**src/rtl/watch_pkg.sv**
```systemverilog
// -----------------------------------------------------------------------------
// watch_pkg
// Shared definitions for the watch timekeeping front end.
//   mode_t          : RUN / SET_H / SET_M / SET_S, encoded to match EDIT_FIELD
//   TIME_W          : width of the binary HOUR / MIN / SEC fields
//   HOUR_MAX, ...   : last legal value of each field
//   wrap_inc/dec    : single-field increment / decrement with wrap and no carry
// -----------------------------------------------------------------------------
package watch_pkg;

   localparam int TIME_W = 7;

   localparam logic [TIME_W-1:0] HOUR_MAX = 7'd23;
   localparam logic [TIME_W-1:0] MIN_MAX  = 7'd59;
   localparam logic [TIME_W-1:0] SEC_MAX  = 7'd59;

   typedef enum logic [1:0] {
      RUN   = 2'd0,
      SET_H = 2'd1,
      SET_M = 2'd2,
      SET_S = 2'd3
   } mode_t;

   // Anything at or above max wraps to zero, so a field can never escape its range.
   function automatic logic [TIME_W-1:0] wrap_inc(input logic [TIME_W-1:0] v,
                                                  input logic [TIME_W-1:0] max);
      return (v >= max) ? '0 : v + 7'd1;
   endfunction

   function automatic logic [TIME_W-1:0] wrap_dec(input logic [TIME_W-1:0] v,
                                                  input logic [TIME_W-1:0] max);
      return ((v == '0) || (v > max)) ? max : v - 7'd1;
   endfunction

endpackage

```
**src/rtl/key_debounce.sv**
```systemverilog
// -----------------------------------------------------------------------------
// key_debounce
// Synchronizes one raw push-button, filters bounce and emits a press strobe.
//   CLK, RESET : clock, asynchronous active-high reset
//   KEY_RAW    : raw asynchronous key, high = pressed
//   LEVEL      : accepted (debounced) key level
//   PRESS      : one-cycle strobe on a 0->1 change of LEVEL
// A new level is accepted after DEB_CYCLES consecutive synchronized samples at
// that value; PRESS follows one cycle later, DEB_CYCLES+2 edges after the first
// edge that samples the raw key high.
// -----------------------------------------------------------------------------
module key_debounce #(
   parameter int DEB_CYCLES = 20
) (
   input  logic CLK,
   input  logic RESET,
   input  logic KEY_RAW,
   output logic LEVEL,
   output logic PRESS
);

   localparam int               CNT_W    = (DEB_CYCLES > 1) ? $clog2(DEB_CYCLES) : 1;
   localparam logic [CNT_W-1:0] CNT_LAST = CNT_W'(DEB_CYCLES - 1);

   logic             sync_p0;
   logic             sync_p1;
   logic             level_r;
   logic             level_d;
   logic [CNT_W-1:0] stable_cnt;

   always_ff @(posedge CLK or posedge RESET) begin
      if (RESET) begin
         sync_p0    <= 1'b0;
         sync_p1    <= 1'b0;
         level_r    <= 1'b0;
         level_d    <= 1'b0;
         stable_cnt <= '0;
         PRESS      <= 1'b0;
      end else begin
         // synchronizer stage 0 -> stage 1
         sync_p0 <= KEY_RAW;
         sync_p1 <= sync_p0;

         // Any sample matching the current level restarts the count, so a
         // glitch shorter than DEB_CYCLES never reaches LEVEL.
         if (sync_p1 == level_r) begin
            stable_cnt <= '0;
         end else if (stable_cnt == CNT_LAST) begin
            level_r    <= sync_p1;
            stable_cnt <= '0;
         end else begin
            stable_cnt <= stable_cnt + CNT_W'(1);
         end

         // press strobe stage: rising edge of the accepted level only
         level_d <= level_r;
         PRESS   <= level_r & ~level_d;
      end
   end

   assign LEVEL = level_r;

endmodule

```
**src/rtl/watch_time_keeper.sv**
```systemverilog
// -----------------------------------------------------------------------------
// watch_time_keeper
// 24 h timekeeper with three-key time setting, feeding the LCD controller.
//   CLK, RESET          : clock, asynchronous active-high reset
//   KEY_MODE/UP/DOWN    : raw bouncy keys, high = pressed
//   HOUR, MIN, SEC      : binary time, 0..23 / 0..59 / 0..59
//   EDIT_FIELD          : 0 = RUN, 1 = hour, 2 = minute, 3 = second
//   BLINK               : flash enable for the edited field (1 in RUN)
//   SEC_PULSE           : one-cycle strobe when SEC advances from the tick
// -----------------------------------------------------------------------------
module watch_time_keeper
   import watch_pkg::*;
#(
   parameter int TICK_DIV   = 1000,
   parameter int DEB_CYCLES = 20,
   parameter int BLINK_DIV  = 250
) (
   input  logic              CLK,
   input  logic              RESET,
   input  logic              KEY_MODE,
   input  logic              KEY_UP,
   input  logic              KEY_DOWN,
   output logic [TIME_W-1:0] HOUR,
   output logic [TIME_W-1:0] MIN,
   output logic [TIME_W-1:0] SEC,
   output logic [1:0]        EDIT_FIELD,
   output logic              BLINK,
   output logic              SEC_PULSE
);

   localparam int               PRE_W    = $clog2(TICK_DIV);
   localparam logic [PRE_W-1:0] PRE_LAST = PRE_W'(TICK_DIV - 1);
   localparam int               BLK_W    = (BLINK_DIV > 1) ? $clog2(BLINK_DIV) : 1;
   localparam logic [BLK_W-1:0] BLK_LAST = BLK_W'(BLINK_DIV - 1);

   logic mode_press, up_press, down_press;
   logic unused_mode_level, unused_up_level, unused_down_level;

   mode_t            mode_q, mode_d;
   logic [PRE_W-1:0] pre_cnt;
   logic [BLK_W-1:0] blk_cnt;
   logic             tick;
   logic             edit_up, edit_dn;

   key_debounce #(.DEB_CYCLES(DEB_CYCLES)) u_deb_mode (
      .CLK(CLK), .RESET(RESET), .KEY_RAW(KEY_MODE),
      .LEVEL(unused_mode_level), .PRESS(mode_press)
   );

   key_debounce #(.DEB_CYCLES(DEB_CYCLES)) u_deb_up (
      .CLK(CLK), .RESET(RESET), .KEY_RAW(KEY_UP),
      .LEVEL(unused_up_level), .PRESS(up_press)
   );

   key_debounce #(.DEB_CYCLES(DEB_CYCLES)) u_deb_down (
      .CLK(CLK), .RESET(RESET), .KEY_RAW(KEY_DOWN),
      .LEVEL(unused_down_level), .PRESS(down_press)
   );

   // MODE has priority over edits; UP together with DOWN cancels out.
   always_comb begin
      mode_d  = mode_q;
      tick    = (mode_q == RUN) && (pre_cnt == PRE_LAST);
      edit_up = 1'b0;
      edit_dn = 1'b0;
      if (mode_press) begin
         case (mode_q)
            RUN:     mode_d = SET_H;
            SET_H:   mode_d = SET_M;
            SET_M:   mode_d = SET_S;
            SET_S:   mode_d = RUN;
            default: mode_d = RUN;
         endcase
      end else if (mode_q != RUN) begin
         edit_up = up_press & ~down_press;
         edit_dn = down_press & ~up_press;
      end
   end

   always_ff @(posedge CLK or posedge RESET) begin
      if (RESET) mode_q <= RUN;
      else       mode_q <= mode_d;
   end

   assign EDIT_FIELD = mode_q;

   // Prescaler sits at 0 outside RUN, so returning to RUN gives a full second.
   always_ff @(posedge CLK or posedge RESET) begin
      if (RESET) begin
         pre_cnt   <= '0;
         SEC_PULSE <= 1'b0;
      end else begin
         SEC_PULSE <= tick;
         if (mode_q != RUN || tick) pre_cnt <= '0;
         else                       pre_cnt <= pre_cnt + PRE_W'(1);
      end
   end

   // Whole carry chain resolves in one edge: 23:59:59 -> 00:00:00.
   always_ff @(posedge CLK or posedge RESET) begin
      if (RESET) begin
         HOUR <= '0;
         MIN  <= '0;
         SEC  <= '0;
      end else if (tick) begin
         SEC <= wrap_inc(SEC, SEC_MAX);
         if (SEC >= SEC_MAX) begin
            MIN <= wrap_inc(MIN, MIN_MAX);
            if (MIN >= MIN_MAX) HOUR <= wrap_inc(HOUR, HOUR_MAX);
         end
      end else if (edit_up) begin
         case (mode_q)
            SET_H:   HOUR <= wrap_inc(HOUR, HOUR_MAX);
            SET_M:   MIN  <= wrap_inc(MIN, MIN_MAX);
            SET_S:   SEC  <= wrap_inc(SEC, SEC_MAX);
            default: ;
         endcase
      end else if (edit_dn) begin
         case (mode_q)
            SET_H:   HOUR <= wrap_dec(HOUR, HOUR_MAX);
            SET_M:   MIN  <= wrap_dec(MIN, MIN_MAX);
            SET_S:   SEC  <= wrap_dec(SEC, SEC_MAX);
            default: ;
         endcase
      end
   end

   // Blink restarts high on every mode change or accepted edit so the new
   // value is visible immediately.
   always_ff @(posedge CLK or posedge RESET) begin
      if (RESET) begin
         blk_cnt <= '0;
         BLINK   <= 1'b1;
      end else if (mode_q == RUN || mode_press || edit_up || edit_dn) begin
         blk_cnt <= '0;
         BLINK   <= 1'b1;
      end else if (blk_cnt == BLK_LAST) begin
         blk_cnt <= '0;
         BLINK   <= ~BLINK;
      end else begin
         blk_cnt <= blk_cnt + BLK_W'(1);
      end
   end

endmodule
```
**config.mk**
```make
export PLATFORM = ihp-sg13g2
export DESIGN_NAME = watch_time_keeper
export DESIGN_NICKNAME = d
export VERILOG_FILES = /design/src/rtl/watch_pkg.sv /design/src/rtl/key_debounce.sv /design/src/rtl/watch_time_keeper.sv
export SDC_FILE = /design/constraint.sdc
export NUM_CORES = 1
export LEC_CHECK = 0
export ABC_AREA = 1
export BUFFER_PORTS_ARGS = -buffer_cell sg13g2_buf_2
export CAP_MARGIN = 10
export CORE_MARGIN = 24
export CORE_UTILIZATION = 45
export DETAILED_ROUTE_END_ITERATION = 10
export GPL_ROUTABILITY_DRIVEN = 0
export REMOVE_ABC_BUFFERS = 1
export SLEW_MARGIN = 20
export SYNTH_ARGS = -nofsm -noshare
export SYNTH_HDL_FRONTEND = slang
export SYNTH_SLANG_ARGS = --single-unit
```
**constraint.sdc**
```tcl
create_clock -name CLK -period 2.65 [get_ports CLK]
set_input_delay 0.3975 -clock CLK [delete_from_list [all_inputs] [get_ports CLK]]
set_output_delay 0.3975 -clock CLK [all_outputs]
set_load 0.1 [all_outputs]
```
**ihp-sg13g2_excerpts/config.mk**
```make
# Excerpt of ihp-sg13g2/config.mk
# A value set with ?= is a default, which the design's own settings replace.
export DONT_USE_CELLS += \
sg13g2_lgcp_1 \
sg13g2_sighold \
sg13g2_slgcp_1 \
sg13g2_dfrbp_2
export IO_PLACER_V ?= Metal2
export IO_PLACER_H ?= Metal3
export CORE_MARGIN ?= 17.5
export PLACE_DENSITY ?= 0.65
export MIN_ROUTING_LAYER    ?= Metal2
export MAX_ROUTING_LAYER    ?= Metal5
```
**ihp-sg13g2_excerpts/tech.lef**
```lef
# Excerpt of ihp-sg13g2/lef/sg13g2_tech.lef
LAYER Metal2
  TYPE ROUTING ;
  DIRECTION VERTICAL ;
  PITCH 0.48 ;
  WIDTH 0.20 ;
END Metal2
LAYER Metal3
  TYPE ROUTING ;
  DIRECTION HORIZONTAL ;
  PITCH 0.42 ;
  WIDTH 0.20 ;
END Metal3
LAYER Metal4
  TYPE ROUTING ;
  DIRECTION VERTICAL ;
  PITCH 0.48 ;
  WIDTH 0.20 ;
END Metal4
LAYER Metal5
  TYPE ROUTING ;
  DIRECTION HORIZONTAL ;
  PITCH 0.42 ;
  WIDTH 0.20 ;
END Metal5
# Excerpt of ihp-sg13g2/lef/sg13g2_stdcell.lef
SITE CoreSite
  CLASS CORE ;
  SIZE 0.48 BY 3.78 ;
END CoreSite
```
**ihp-sg13g2_excerpts/setRC.tcl**
```tcl
# Excerpt of ihp-sg13g2/setRC.tcl
# kohm/um and pF/um, for estimates until the routed wires are extracted.
set_layer_rc -layer Metal2 -resistance 2.53519E-03 -capacitance 1.69121E-04
set_layer_rc -layer Metal3 -resistance 1.54329E-03 -capacitance 1.82832E-04
set_layer_rc -layer Metal4 -resistance 6.31424E-04 -capacitance 1.66454E-04
set_layer_rc -layer Metal5 -resistance 6.84051E-04 -capacitance 8.57431E-05
set_wire_rc -signal -resistance 2.07259E-03 -capacitance 1.73072E-04
set_wire_rc -clock -resistance 2.48603E-03 -capacitance 1.44812E-04
```
**ihp-sg13g2_excerpts/cells.lib**
```liberty
/* An excerpt, not the whole library; the values are those that the flow read. Cells: for some kinds
   of gate, the type with the most total area after synthesis of run 1. Some cells of the worst
   setup path after synthesis of run 1 are included. Some of that path's arcs have their delay
   table, in full. Further tables are examples, with their first few index points only. Other cells,
   attributes and tables are omitted. */
/* ihp-sg13g2/lib/sg13g2_stdcell_typ_1p20V_25C.lib */
library (sg13g2_stdcell_typ_1p20V_25C) {
  delay_model : table_lookup;
  capacitive_load_unit (1,pf);
  leakage_power_unit : "1pW";
  time_unit : "1ns";
  voltage_unit : "1V";
  nom_temperature : 25;
  nom_voltage : 1.2;
  operating_conditions (sg13g2_stdcell_typ_1p20V_25C) {
    process : 1;
    temperature : 25;
    voltage : 1.2;
  }
  power_lut_template (POWER_7x7ds1) {
    variable_1 : input_transition_time;
    variable_2 : total_output_net_capacitance;
  }
  lu_table_template (TIMING_DELAY_7x7ds1) {
    variable_1 : input_net_transition;
    variable_2 : total_output_net_capacitance;
  }
  power_lut_template (passive_POWER_7x1ds1) {
    variable_1 : input_transition_time;
  }
  cell (sg13g2_a21oi_1) {
    area : 9.072;
    pin (Y) {
      direction : "output";
      function : "!((A1*A2)+B1)";
      timing () {
        related_pin : "A2";
        timing_sense : negative_unate;
        timing_type : combinational;
        cell_fall (TIMING_DELAY_7x7ds1) {
          index_1 ("0.0186, 0.0966, 0.174, 0.3294, 0.6408, 1.263, 2.5074");
          index_2 ("0.001, 0.0234, 0.039, 0.0648, 0.108, 0.18, 0.3");
          values ( \
            "0.0437264, 0.138243, 0.202253, 0.307777, 0.484323, 0.777835, 1.26719", \
            "0.0725252, 0.175583, 0.240124, 0.345771, 0.522307, 0.816419, 1.30523", \
            "0.0914559, 0.207923, 0.275062, 0.381905, 0.558629, 0.85247, 1.34211", \
            "0.117786, 0.261257, 0.336195, 0.449849, 0.629933, 0.924408, 1.41415", \
            "0.153592, 0.344823, 0.436272, 0.566693, 0.762833, 1.06775, 1.55973", \
            "0.200996, 0.46861, 0.587389, 0.752247, 0.983912, 1.32493, 1.84301", \
            "0.265774, 0.637842, 0.805929, 1.027, 1.32473, 1.73945, 2.33171" \
          );
        }
      }
    }
    pin (A1) {
      direction : "input";
      capacitance : 0.00301392;
    }
    pin (A2) {
      direction : "input";
      capacitance : 0.00304949;
    }
    pin (B1) {
      direction : "input";
      capacitance : 0.00287829;
    }
  }
  cell (sg13g2_dfrbpq_1) {
    area : 48.9888;
    cell_leakage_power : 510.516;
    pin (Q) {
      direction : "output";
      function : "IQ";
    }
    pin (CLK) {
      direction : "input";
      capacitance : 0.00276968;
      internal_power () {
        rise_power (passive_POWER_7x1ds1) {
          index_1 ("0.0186, 0.0966");
          values ( \
            "0.0110468, 0.0106605" \
          );
        }
      }
    }
    pin (D) {
      direction : "input";
      capacitance : 0.00141962;
    }
    pin (RESET_B) {
      direction : "input";
      capacitance : 0.00508666;
    }
    ff (IQ,IQN) {
      clear : "RESET_B'";
      clocked_on : "CLK";
      next_state : "D";
    }
  }
  cell (sg13g2_nand2_1) {
    area : 7.2576;
    cell_leakage_power : 81.2456;
    pin (Y) {
      direction : "output";
      function : "!(A*B)";
      internal_power () {
        related_pin : "B";
        rise_power (POWER_7x7ds1) {
          index_1 ("0.0186, 0.0966, 0.174");
          index_2 ("0.001, 0.0234");
          values ( \
            "0.00191815, 0.00206323", \
            "0.00176814, 0.00192937", \
            "0.00188254, 0.00186873" \
          );
        }
      }
    }
    pin (A) {
      direction : "input";
      capacitance : 0.00288593;
    }
    pin (B) {
      direction : "input";
      capacitance : 0.00297812;
    }
  }
  cell (sg13g2_nor2_1) {
    area : 7.2576;
    cell_leakage_power : 82.9235;
    pin (Y) {
      direction : "output";
      function : "!(A+B)";
    }
    pin (A) {
      direction : "input";
      capacitance : 0.00304068;
    }
    pin (B) {
      direction : "input";
      capacitance : 0.00291906;
    }
  }
  cell (sg13g2_nor2_2) {
    area : 10.8864;
    pin (Y) {
      direction : "output";
      function : "!(A+B)";
      timing () {
        related_pin : "B";
        timing_sense : negative_unate;
        timing_type : combinational;
        cell_rise (TIMING_DELAY_7x7ds1) {
          index_1 ("0.0186, 0.0966, 0.174, 0.3294, 0.6408, 1.263, 2.5074");
          index_2 ("0.001, 0.0234, 0.039, 0.0648, 0.108, 0.18, 0.3");
          values ( \
            "0.0310609, 0.0993172, 0.144975, 0.219761, 0.344584, 0.552478, 0.899323", \
            "0.0515849, 0.133242, 0.179925, 0.255235, 0.380412, 0.588677, 0.935714", \
            "0.062146, 0.161613, 0.212425, 0.289809, 0.415365, 0.623506, 0.970105", \
            "0.0767924, 0.204997, 0.266687, 0.354271, 0.486423, 0.696637, 1.04305", \
            "0.0960221, 0.26652, 0.346924, 0.456857, 0.612191, 0.839146, 1.19266", \
            "0.121341, 0.34647, 0.454533, 0.599503, 0.797765, 1.07213, 1.46405", \
            "0.153764, 0.45101, 0.594452, 0.790402, 1.05603, 1.41106, 1.90204" \
          );
        }
      }
    }
    pin (A) {
      direction : "input";
      capacitance : 0.00580332;
    }
    pin (B) {
      direction : "input";
      capacitance : 0.00560432;
    }
  }
}
```
# Word level (Yosys, flattened, before mapping)
# Cells that the tools add are included.
dict set report classes {
  addsub 11
  magnitude_cmp 6
  eq_ne 13
  n_mux 40
  n_bitwise 14
  reduce_logical 24
}
# operator n
set op_table {}
lappend op_table {{$mux W7} 24}
lappend op_table {{$mux W5} 6}
lappend op_table {{$add A7 B1 Y7 const B} 3}
lappend op_table {{$logic_not A7 Y1} 3}
lappend op_table {{$sub A7 B1 Y7 const B} 3}
lappend op_table {{$mux W8} 2}
lappend op_table {{$add A5 B1 Y5 const B} 3}
lappend op_table {{$eq A5 B5 Y1 const B} 3}
lappend op_table {{$ge A7 B6 Y1 const B} 2}
lappend op_table {{$gt A7 B6 Y1 const B} 2}
lappend op_table {{$add A10 B1 Y10 const B} 1}
lappend op_table {{$eq A10 B10 Y1 const B} 1}
lappend op_table {{$mux W10} 1}
lappend op_table {{$reduce_bool A2 Y1} 5}
lappend op_table {{$not A1 Y1} 9}
lappend op_table {{$add A8 B1 Y8 const B} 1}
lappend op_table {{$eq A8 B8 Y1 const B} 1}
lappend op_table {{$pmux W2 S4} 1}
lappend op_table {{$reduce_and A2 Y1} 4}
lappend op_table {{$ge A7 B5 Y1 const B} 1}
lappend op_table {{$gt A7 B5 Y1 const B} 1}
lappend op_table {{$logic_or A1 B1 Y1} 7}
lappend op_table {{$mux W1} 6}
lappend op_table {{$and A1 B1 Y1} 5}
lappend op_table {{other kinds (9)} 13}
dict set report word_totals {
  register_bits 73
  inputBits 5
  elab_cells 134
}

# Depth between registers and ports, before layout
# Gate-level depths: netlist of run 1.
dict set report logic_depth {
  word_depth 7
  depth_mapped 12
  mapped_depth_nobuf 12
}

# By module
# From an unflattened synthesis of run 1, not the netlist that was laid out.
dict set report hier_totals {
  hier_cells 457
  area_unflattened_um2 6648.0
}
# module n_inst cells_per_inst area_each_um2 seq_area_each_um2
set modules_own_cells {}
lappend modules_own_cells {watch_time_keeper 1 349 4508.8 1910.6}
lappend modules_own_cells {key_debounce 3 36 713.1 489.9}

# Least setup slack after synthesis of run 1
# No wires, ideal clock.
dict set report synth_path {
  path_kind {flip-flop to flip-flop}
  startpoint {reg mode_q[0], in the netlist EDIT_FIELD[0]}
  endpoint {reg SEC[4]}
  setup_time_ns 0.123
  arrival_ns 1.320
  required_time_ns 2.527
  path_slack_ns 1.207
  stages_incl_launch_ff 10
  n_path_buf 0
  cell_sequence {dfrbpq_1 -> nor2_2 -> nor2_2 -> inv_1 -> nor2_2 -> inv_1 -> o21ai_1 -> inv_2 -> a21oi_1 -> a21oi_1}
}
dict set report synth_between {
  elab_chain_len 5
  word_cells_on_any_way 13
  classes_between {eq/ne: 1; mux: 6; reduce/logical: 6}
}
# item line
set synth_lines {}
lappend synth_lines {{start, declared} watch_time_keeper.sv:39} ;# mode_t mode_q, mode_d;
lappend synth_lines {{start signal, assigned} watch_time_keeper.sv:82} ;# else mode_q <= mode_d;
lappend synth_lines {{$reduce_bool A2 Y1} watch_time_keeper.sv:74} ;# end else if (mode_q != RUN) begin
lappend synth_lines {{$mux W1} watch_time_keeper.sv:74}
lappend synth_lines {{$mux W1} watch_time_keeper.sv:66} ;# if (mode_press) begin
lappend synth_lines {{$reduce_bool A3 Y1 (no source line) / $mux W7 (equally long branches)} --}
lappend synth_lines {{$reduce_and A2 Y1 (no source line) / $mux W7 (equally long branches)} --}
lappend synth_lines {{end signal, assigned} watch_time_keeper.sv:106} ;# SEC <= wrap_inc(SEC, SEC_MAX);
lappend synth_lines {{end signal, assigned} watch_time_keeper.sv:115} ;# SET_S: SEC <= wrap_inc(SEC, SEC_MAX);
lappend synth_lines {{end signal, assigned} watch_time_keeper.sv:122} ;# SET_S: SEC <= wrap_dec(SEC, SEC_MAX);
lappend synth_lines {{end, declared} watch_time_keeper.sv:25} ;# output logic [TIME_W-1:0] SEC,
# Parallel ways exist; a longest one is shown, timed or not.
# A chain may end at the register's enable or synchronous reset.

# Final worst setup path of run 1
# Same ends and word-level chain as after synthesis.

# The excerpt's cells in the synthesized netlist of run 1
# cell n area_um2
set synth_cell_usage {}
lappend synth_cell_usage {dfrbpq_1 69 3380.2}
lappend synth_cell_usage {nand2_1 106 769.3}
lappend synth_cell_usage {nor2_1 54 391.9}
lappend synth_cell_usage {a21oi_1 18 163.3}
lappend synth_cell_usage {nor2_2 6 65.3}
lappend synth_cell_usage {{types not in the excerpt (22)} 184 1640.2}
lappend synth_cell_usage {total 437 6410.2}

# Slew, load and delay along the worst setup path after synthesis of run 1
# No wires, ideal clock.
dict set report synth_path_start {
  path_kind {flip-flop to flip-flop}
  launch_clk_at_ns 0.0000
}
# cell pins edge_in_out input_slew_ns fanout output_load_pF cell_delay_ns
set synth_path_arcs {}
lappend synth_path_arcs {dfrbpq_1 {CLK to Q} {rise to rise} 0.0000 6 0.1203 0.4811}
lappend synth_path_arcs {nor2_2 {A to Y} {rise to fall} 0.4916 5 0.0168 0.1629}
lappend synth_path_arcs {nor2_2 {B to Y} {fall to rise} 0.1206 1 0.0029 0.0623}
lappend synth_path_arcs {inv_1 {A to Y} {rise to fall} 0.0490 3 0.0114 0.0565}
lappend synth_path_arcs {nor2_2 {B to Y} {fall to rise} 0.0459 2 0.0059 0.0542}
lappend synth_path_arcs {inv_1 {A to Y} {rise to fall} 0.0472 2 0.0060 0.0410}
lappend synth_path_arcs {o21ai_1 {A2 to Y} {fall to rise} 0.0302 7 0.0242 0.2270}
lappend synth_path_arcs {inv_2 {A to Y} {rise to fall} 0.2708 6 0.0174 0.0975}
lappend synth_path_arcs {a21oi_1 {B1 to Y} {fall to rise} 0.0729 1 0.0031 0.0762}
lappend synth_path_arcs {a21oi_1 {A2 to Y} {rise to fall} 0.0616 1 0.0014 0.0615}
dict set report synth_capture {
  arrival_ns 1.3202
  required_time_ns 2.5271
  path_slack_ns 1.2069
}

==> results of run 1 <==
state kept, by name (all words and copies together), names as in the netlist, 2 cells and up:
signal and flops:
SEC 6, MIN 6, EDIT_FIELD 2, HOUR 5, u_deb_up.stable_cnt 5, pre_cnt 10
blk_cnt 8, u_deb_mode.stable_cnt 5, u_deb_down.stable_cnt 5
logic make-up (layout without fill, tap and decap cells):
group	after synthesis	after routing	share of synthesized area
mux	3	3	0.00849
other cells	1	4	0.00113
flops	69	69	0.527
xor+xnor	15	15	0.0340
buf+inv	59	120	0.0558
simple gates	258	258	0.328
compound gates	32	32	0.0456
placed cells by master, fill, tap and decap left out, types with 8 or more instances in the layout:
cell and n:
o21ai_1 13, nand3_1 24, inv_1 60, nor2b_1 12, nor3_1 27, buf_2 29, nand2b_1 9, dfrbpq_1 69
a21oi_1 18, xnor2_1 11, nand2_1 106, nor2_1 54, buf_8 16, buf_1 10, nand4_1 8
routing by layer:
| metal | up-vias | global-route usage |
|---|---|---|
| Metal4 | 0 | 0 |
| Metal2 | 1259 | 0.124 |
| Metal1 | 1556 | - |
| Metal3 | 47 | 0.0781 |
| Metal5 | - | 0 |
metrics by stage:
step	setup WS (ns)	hold slack, ns	utilization
after floorplan	0.840	0.184	-
after global placement	1.23	0.186	0.497
after detailed placement	1.18	0.184	0.497
after CTS	1.17	0.134	0.531
after global routing	0.977	0.110	0.531
final	1.16	0.150	0.531
path summary, 6_finish.rpt:
path	cells after the start	to	slack, ns
min in group asynchronous	2	u_deb_down.stable_cnt[0]	0.41
max	10	SEC[4]	1.16
min reg2reg	0	u_deb_down.sync_p1	0.19
max in group asynchronous	5	MIN[1]	1.60
min	1	u_deb_mode.sync_p0	0.15
max reg2reg	10	SEC[4]	1.16
worst register-to-register path, delay by kind of cell (launching register included):
family	cells	stage delay (ns)
and+or+nand+nor	7	0.70
AOI/OAI and AO/OA	1	0.06
DFF	1	0.23
buffers and inverters	2	0.38
final cells by class:
cell class | instances | area share
clock buffers | 17 | 0.0547
clock inverters | 11 | 0.00836
flip-flops and latches | 69 | 0.472
repair buffers | 39 | 0.0469
inverters | 53 | 0.0418
multi-input cells | 308 | 0.372
tie cells | 4 | 0.00405
power by group:
group          internal, mW  switching [mW]
clock network         0.467           0.290
logic                0.0260          0.0516
registers              1.46          0.0176
total                  1.95           0.359
==> metrics.md, run 1 <==
| Metric | Value |
|---|---|
| Slew margin rel. | 0.829 |
| Die span in y | 167 microns |
| Syn Inst Count | 437 |
| Count leader, synth | nand2_1 |
| Yosys Warn Count | 1 |
| GRT overflow | 0 |
| RSZ-0062 raised after global routing | false |
| IO Port Bufs | 25 |
| Worst path slowest cell | dfrbpq_1 |
| Critical R2R Launch | EDIT_FIELD[0] |
| Leak | roughly 420 nW |
| Metal4 wire length | 160 microns |
| Worst-path cell chain | nor2_2 > nand2_1 > nor2_2 > nand2_2 > nand2_2 > buf_1 > buf_1 > nand3_1 > nand2b_1 > a21oi_1 |
| Max Root-Sink Buffers | 2 |
| Endpoints failing hold | 0 |
| Min Tclk post-route | 1.49 ns |
| # rows | 30 |
| Max layer used | Metal4 |
| Register area share after synthesis | 0.527 |
| Post-synth top area share | 0.527 |
| Setup_tns | 0 ns |
| Maximum fanout along the worst path | 8 |
| Clock Latency Late Sink | 0.33 ns |
| N_taps | 0 |
| CP Launch Point | EDIT_FIELD[0] |
| Via/cell ratio | 5.71 |
| Design Power | 2.31 mW |
| Detail Route Antenna Nets | 0 |
| Routed wire length | 9510 microns |
| Die width | 167 microns |
| Metal2 Wirelength | a little over 5000 microns |
| Root Buffer | buf_4 |
| Worst EP arrival | 1.70 ns |
| WP data required | between 2 and 3 ns |
| Failing checks | max-fanout violations |
| Initial Util | 0.475 |
| Status | finished with violations |
| Worst Hold Class | in -> reg |
| Vias in the first global route | roughly 2800 |
| Via count | 2862 |
| Top cells by count, synth | nand2_1, dfrbpq_1, nor2_1, inv_1, nor3_1 |
| CTS H-tree depth | 4 |
| Initial antenna violation count | 0 |
| Area delta synth->final | 11.7% |
| Pwr/cell area | roughly 320 nW/um^2 |
| Slew Limit Fails | 0 |
| Largest net degree at the start of global routing | 17 |
| Total Routing Usage GR | 0.0494 |
| CTS sink count | 69 |
| Slowest stage delay, CP | about 0.23 ns |
| Buffer and inverter count on the worst path | 2 |
| Initial drt markers | approximately 170 |
| Max_cap viols | 0 |
| Pre-antenna DRT Iters | 4 |
| Worst VDD drop | ~5.5 mV |
| Avg Cell Area, Syn | 14.7 sq um |
| Hold_sp | KEY_MODE |
| Top Ports | 30 |
| Metal3 WL post-DR | 4240 microns |
| Setup Skew | about 0.0048 ns |
| Core box area | 13500 sq um |
| CTS buffer count | 17 |
| Residual DRC | 0 |
| CP top delay family | simple AND/OR/NAND/NOR gates |
| Nets | 497 |
| Max-fanout violation count | 1 |
| Register area | between 3000 and 4000 sq um |
| FMAX | 670 MHz |
| Post-CTS Setup Bufs | 0 |
| Area contributors post-synth | dfrbpq_1, nand2_1, nor2_1 |
| Die area | about 28000 sq um |
| Dominant synthesized flop cell | dfrbpq_1 |
| Detail Placement HPWL | 7140 microns |
| Mapped Area | 6410 sq um |
| Multi-input gate area | between 2000 and 3000 sq um |
| Crit end category | register |
| Post-CTS Hold Buffers | 0 |
| Synth cell types | 27 |
| Final worst-path cycle share | 0.563 |
| Placed cell count | between 400 and 500 |
| Routed len/inst | ~19 microns |
| Post_cts resized | 0 |
| Clock slew at reported path FFs | ~0.030 ns |
| Flops & latches, synth | slightly below 70 |
| Least-Margin Pin Slew | 0.430 ns |
| Area after DPL | 6710 sq um |
| TritonCTS clock tree | done |
| Setup-failing EPs final | 0 |
| Crit path kind | reg -> reg |
| Post-route cell area | 7160 sq um |
| First-pass GRT wire length | 16200 microns |
| Fill count | 782 |
| # diodes | 0 |
| CP Launch Type | register |
| Area leader, netlist | dfrbpq_1 |
| Share of cells above drive strength 1 | 0.122 |
| Layout Cells excl Fill | 501 |
No activity file was read; power rests on OpenSTA's default activity.
==> run 2, diff against run 1 <==
clock period = 1.5 ns   (was 2.65 ns; I/O delays follow)
==> run 2 against run 1 <==
Net effect:
- the run still ends with max-fanout violations unresolved
- clock skew decreased by 0.00066 ns
- final cell count rose by 1.8%
- setup slack lost 0.95 ns
- critical path type unchanged
- critical endpoint unchanged
==> metrics.md, run 2 (synthesized netlist as in run 1, its figures left out) <==
| Metric | Value |
|---|---|
| Status | finished with violations |
| Failing checks | max-fanout violations |
| Routed wire length | a little under 10000 microns |
| CTS buffer count | 17 |
| TritonCTS clock tree | done |
| Layout Cells excl Fill | 510 |
| Clock Latency Late Sink | 0.33 ns |
| Routed len/inst | ~19 microns |
| Top Ports | 30 |
| IO Port Bufs | 25 |
| Die width | 167 microns |
| Largest net degree at the start of global routing | 17 |
| Area delta synth->final | 13.1% |
| Critical R2R Launch | EDIT_FIELD[0] |
| Setup-failing EPs final | 0 |
| Setup_tns | 0 ns |
| Max-fanout violation count | 1 |
| Total Routing Usage GR | 0.0495 |
| Slew Limit Fails | 0 |
| Commonest non-fill, non-tap cell in the layout | nand2_1 |
| Initial drt markers | between 150 and 200 |
| Setup Skew | 0.00419 ns |
| Residual DRC | 0 |
| N_taps | 0 |
| Worst EP arrival | 1.49 ns |
| Core box area | 13500 sq um |
| FMAX | 774 MHz |
| Max_cap viols | 0 |
| Fill count | 778 |
| Clock slew at reported path FFs | ~0.030 ns |
| Crit end category | register |
| Register area | 3380 sq um |
| Initial Util | 0.475 |
| CTS H-tree depth | 4 |
| Largest regs | pre_cnt (10), blk_cnt (8) |
| Pre-antenna DRT Iters | 4 |
| Nets | 506 |
| Post-CTS Setup Bufs | 0 |
| Reg-to-Reg End | SEC[4] |
| Root Buffer | buf_4 |
| Maximum fanout along the worst path | 8 |
| Share of cells above drive strength 1 | 0.118 |
| Pwr/cell area | 565 nW/um^2 |
| CTS sink count | a little under 70 |
| Final Worst Setup Slack | 0.209 ns |
| Least-Margin Pin Slew | 0.337 ns |
| Via/cell ratio | 5.62 |
| R2R Setup Slk | 0.21 ns |
| Leak | 422 nW |
| Pre-CTS WS | 0.223 ns |
| # rows | 30 |
| First-pass GRT wire length | 16700 microns |
| Worst Hold Class | reg -> reg |
| Die span in y | about 170 microns |
| Initial antenna violation count | 0 |
| Max reg flops | 10 |
| Final worst-path cycle share | 0.861 |
| Detail Route Antenna Nets | 0 |
| Worst VDD drop | roughly 8 mV |
| Hold_sp | u_deb_up.sync_p0 |
| Design Power | just over 4 mW |
| Worst Hold Depth | 0 |
| WP data required | 1.70 ns |
| Placed cell count | approximately 480 |
| CP Launch Type | register |
| Biggest register | pre_cnt |
| Critical Path Sink | SEC[4] |
| # diodes | 0 |
| Max Root-Sink Buffers | 2 |
| Min Tclk post-route | 1.29 ns |
| GRT overflow | 0 |
| Endpoints failing hold | 0 |
| Detail Placement HPWL | 7350 microns |
| RSZ-0062 raised after global routing | false |
| Multi-input gate area | ~2700 sq um |
| CP Launch Point | EDIT_FIELD[0] |
| WHS | around 0.19 ns |
| Vias in the first global route | 2922 |
| Crit path kind | reg -> reg |
| FF-to-FF path depth | 9 |
| Via count | 2868 |
| Most frequent cells in the layout | nand2_1, dfrbpq_1, inv_1, nor2_1, buf_2 |
| Slew margin rel. | 0.865 |
| Die area | 28000 sq um |
## run 2: critical path, stage by stage, from the launching register on
cell and delay [ns]:
dfrbpq_1 0.23, nor2_2 0.14, nand2_1 0.08, nor2_2 0.07, nand2_2 0.11, nand2_2 0.08, buf_1 0.16, nand3_1 0.12
nand2b_1 0.11, a21oi_1 0.06
## run 2: cell type report
cell class | count | area share
clock buffer | 17 | 0.0540
inverter | 53 | 0.0413
timing repair buffer | 48 | 0.0588
multi-input combinational | 308 | 0.368
clock inverter | 11 | 0.00826
sequential | 69 | 0.466
tie | 4 | 0.00400
## run 2: stage by stage
stage / instance area [sq um] / utilization
finish: 7250 / 0.537
global route: 7250 / 0.537
CTS: 7250 / 0.537
detailed placement: 6750 / 0.500
global placement: 6750 / 0.500
floorplan: 6370 / -
## run 2: report_power, final
group | internal, mW | switching (mW)
clock | 0.823 | 0.517
sequential | 2.58 | 0.0312
combinational | 0.0515 | 0.0974
## run 2: worst min-delay path by stage
stage | end
CTS | u_deb_mode.sync_p1
global route | u_deb_up.sync_p1
detailed placement | u_deb_mode.sync_p1
finish | u_deb_up.sync_p1
global placement | u_deb_up.sync_p1
floorplan | u_deb_down.sync_p1
## run 2: what timing repair did
item,in CTS,in global routing
endpoints found under the hold margin,3,0
gates resized for setup,0,0
hold buffers,3,0
## run 2: metal layers
layer   track usage  vias to the layer above  wire [microns]
Metal5            0                        -               3
Metal4            0                        2             121
Metal3       0.0761                       34            4270
Metal2        0.128                     1256            5360
Metal1            -                     1576               -
==> run 3, diff against run 2 <==
BUFFER_PORTS_ARGS = not set   (was -buffer_cell sg13g2_buf_2)
CORE_MARGIN = not set   (was 24)
DONT_BUFFER_PORTS = 1   (was not set)
==> run 3 against run 2 <==
Net effect:
- the run still ends with max-fanout violations unresolved
- final area decreased by 0.83%
- total power is essentially flat
- hold slack worse by 0.074 ns
- register-to-register slack worse by 0.02 ns
- final cell count shrank 0.78%
- critical path depth shrank 1
- largest cell class unchanged
- highest routed layer unchanged
==> metrics.md, run 3 (synthesized netlist as in run 1, its figures left out) <==
| Metric | Value |
|---|---|
| Status | finished with violations |
| Failing checks | max-fanout violations |
| Routing usage on Metal2 | 0.148 |
| Via count | 2856 |
| Largest net degree at the start of global routing | 17 |
| Slew Limit Fails | 0 |
| Routed wire length | 9460 microns |
| Final worst-path cycle share | 0.871 |
| Leak | 455 nW |
| Endpoints failing hold | 0 |
| Worst VDD drop | 5.73 mV |
| CTS H-tree depth | 4 |
| Metal3 Track Usage GR | 0.0958 |
| Pre-CTS WS | 0.153 ns |
| Top Ports | 30 |
| Area delta synth->final | 12.2% |
| Placed cell count | 471 |
| Setup_tns | 0 ns |
| N_taps | 0 |
| First-pass GRT wire length | 16400 microns |
| Residual DRC | 0 |
| Least-Margin Pin Slew | 0.468 ns |
| Nets | 502 |
| Clock Latency Late Sink | 0.34 ns |
| Die width | approximately 150 microns |
| CP Launch Type | register |
| Most frequent cells in the layout | nand2_1, dfrbpq_1, inv_1, nor2_1, buf_1 |
| Maximum fanout along the worst path | 8 |
| Largest regs | pre_cnt (10), blk_cnt (8) |
| Die span in y | roughly 150 microns |
| Root Buffer | buf_4 |
| Detail Placement HPWL | between 7000 and 8000 microns |
| Reg-to-Reg End | SEC[4] |
| Vias in the first global route | 2947 |
| FMAX | 765 MHz |
| Min Tclk post-route | 1.31 ns |
| Max_cap viols | 0 |
| Via/cell ratio | 5.64 |
| Crit path kind | reg -> reg |
| # rows | 31 |
| Post_cts resized | 0 |
| RSZ-0062 raised after global routing | false |
| Setup-failing EPs final | 0 |
| Core box area | 13900 sq um |
| Layout Cells excl Fill | 506 |
| # diodes | 0 |
| Pwr/cell area | about 570 nW/um^2 |
| GRT overflow | 0 |
| FF-to-FF path depth | 8 |
| Routed len/inst | 18.7 microns |
| Detail Route Antenna Nets | 0 |
| Area after DPL | 6660 sq um |
| Slew margin rel. | 0.813 |
| Pre-antenna DRT Iters | 4 |
| R2R Setup Slk | 0.19 ns |
| Critical R2R Launch | pre_cnt[5] |
| Crit end category | register |
| Post-route cell area | 7190 sq um |
| GR peak layer | Metal2 |
| Initial drt markers | 153 |
| Max Root-Sink Buffers | 2 |
| Clock slew at reported path FFs | roughly 0.030 ns |
| Share of cells above drive strength 1 | 0.0692 |
| CTS sink count | 69 |
| Max-fanout violation count | 1 |
| WP data required | 1.71 ns |
| Initial Util | 0.460 |
| Biggest register | pre_cnt |
| Commonest non-fill, non-tap cell in the layout | nand2_1 |
| Initial antenna violation count | 0 |
| Worst EP arrival | between 1.5 and 2 ns |
| IO Port Bufs | 0 |
| Setup Skew | slightly above 0.005 ns |
| Final core occ | 0.516 |
| Final Worst Setup Slack | 0.193 ns |
| Worst Hold Class | in -> async |
| Max reg flops | 10 |
| CTS buffer count | 17 |
| Metal4 GRT Util | 0 |
| TritonCTS clock tree | done |
| Total Routing Usage GR | 0.0594 |
| Die area | 23800 sq um |
## run 3: cell types whose count changed in the layout (fill, tap and decap cells not counted)
cell	before	now
buf_1	17	38
buf_2	28	2
buf_8	16	17
## run 3: per-stage QoR
| stage | total power [mW] | hold slack, ns |
|---|---|---|
| 6_report | 4.09 | 0.118 |
| 5_1_grt | 4.24 | 0.106 |
| 4_1_cts | 4.13 | 0.112 |
| 3_5_place_dp | 2.77 | 0.186 |
| 3_3_place_gp | 2.77 | 0.184 |
| 2_1_floorplan | 2.74 | 0.184 |
## run 3: final cells by class
cell class | count | area (sq um)
multi-input cells | 308 | 2670
tie cells | 4 | 29.0
inverters | 53 | 299
clock buffers | 17 | 392
fillers | 794 | 6760
clock inverters | 11 | 59.9
flip-flops and latches | 69 | 3380
repair buffers | 44 | 367
## run 3: worst max-delay path: stages, from the launching register on
cell and delay, ns:
dfrbpq_1 0.19, nand2_1 0.13, nor3_2 0.17, nand2_2 0.11, nand2_2 0.09, buf_1 0.18, nand3_1 0.12, nand2b_1 0.12
a21oi_1 0.07
## run 3: worst max-delay path by stage
stage | start | end | slack (ns) | cells past startpoint
floorplan | RESET | BLINK | -0.14 | 1
finish | pre_cnt[5] | SEC[4] | 0.19 | 8
global placement | EDIT_FIELD[0] | SEC[4] | 0.19 | 9
global route | EDIT_FIELD[0] | SEC[0] | 0.01 | 9
CTS | EDIT_FIELD[0] | MIN[4] | 0.12 | 12
detailed placement | EDIT_FIELD[0] | SEC[4] | 0.15 | 9
## run 3: power breakdown
group	internal [mW]	switching, mW	total, mW
logic	0.0502	0.0911	0.141
clock network	0.825	0.521	1.35
registers	2.58	0.0288	2.61
total	3.45	0.641	4.09
## run 3: routing by layer
metal	part of all wire	wire length, microns	vias to the layer above
Metal1	-	-	1566
Metal2	0.54	5110	1255
Metal4	0.019	175	2
Metal3	0.44	4140	33
Metal5	0.0032	30	-
## run 3: what timing repair did
item                                    CTS  global route
hold buffers                              3             0
hold endpoints to repair                  3             0
endpoints found under the setup margin    0             3
setup buffers                             0             4
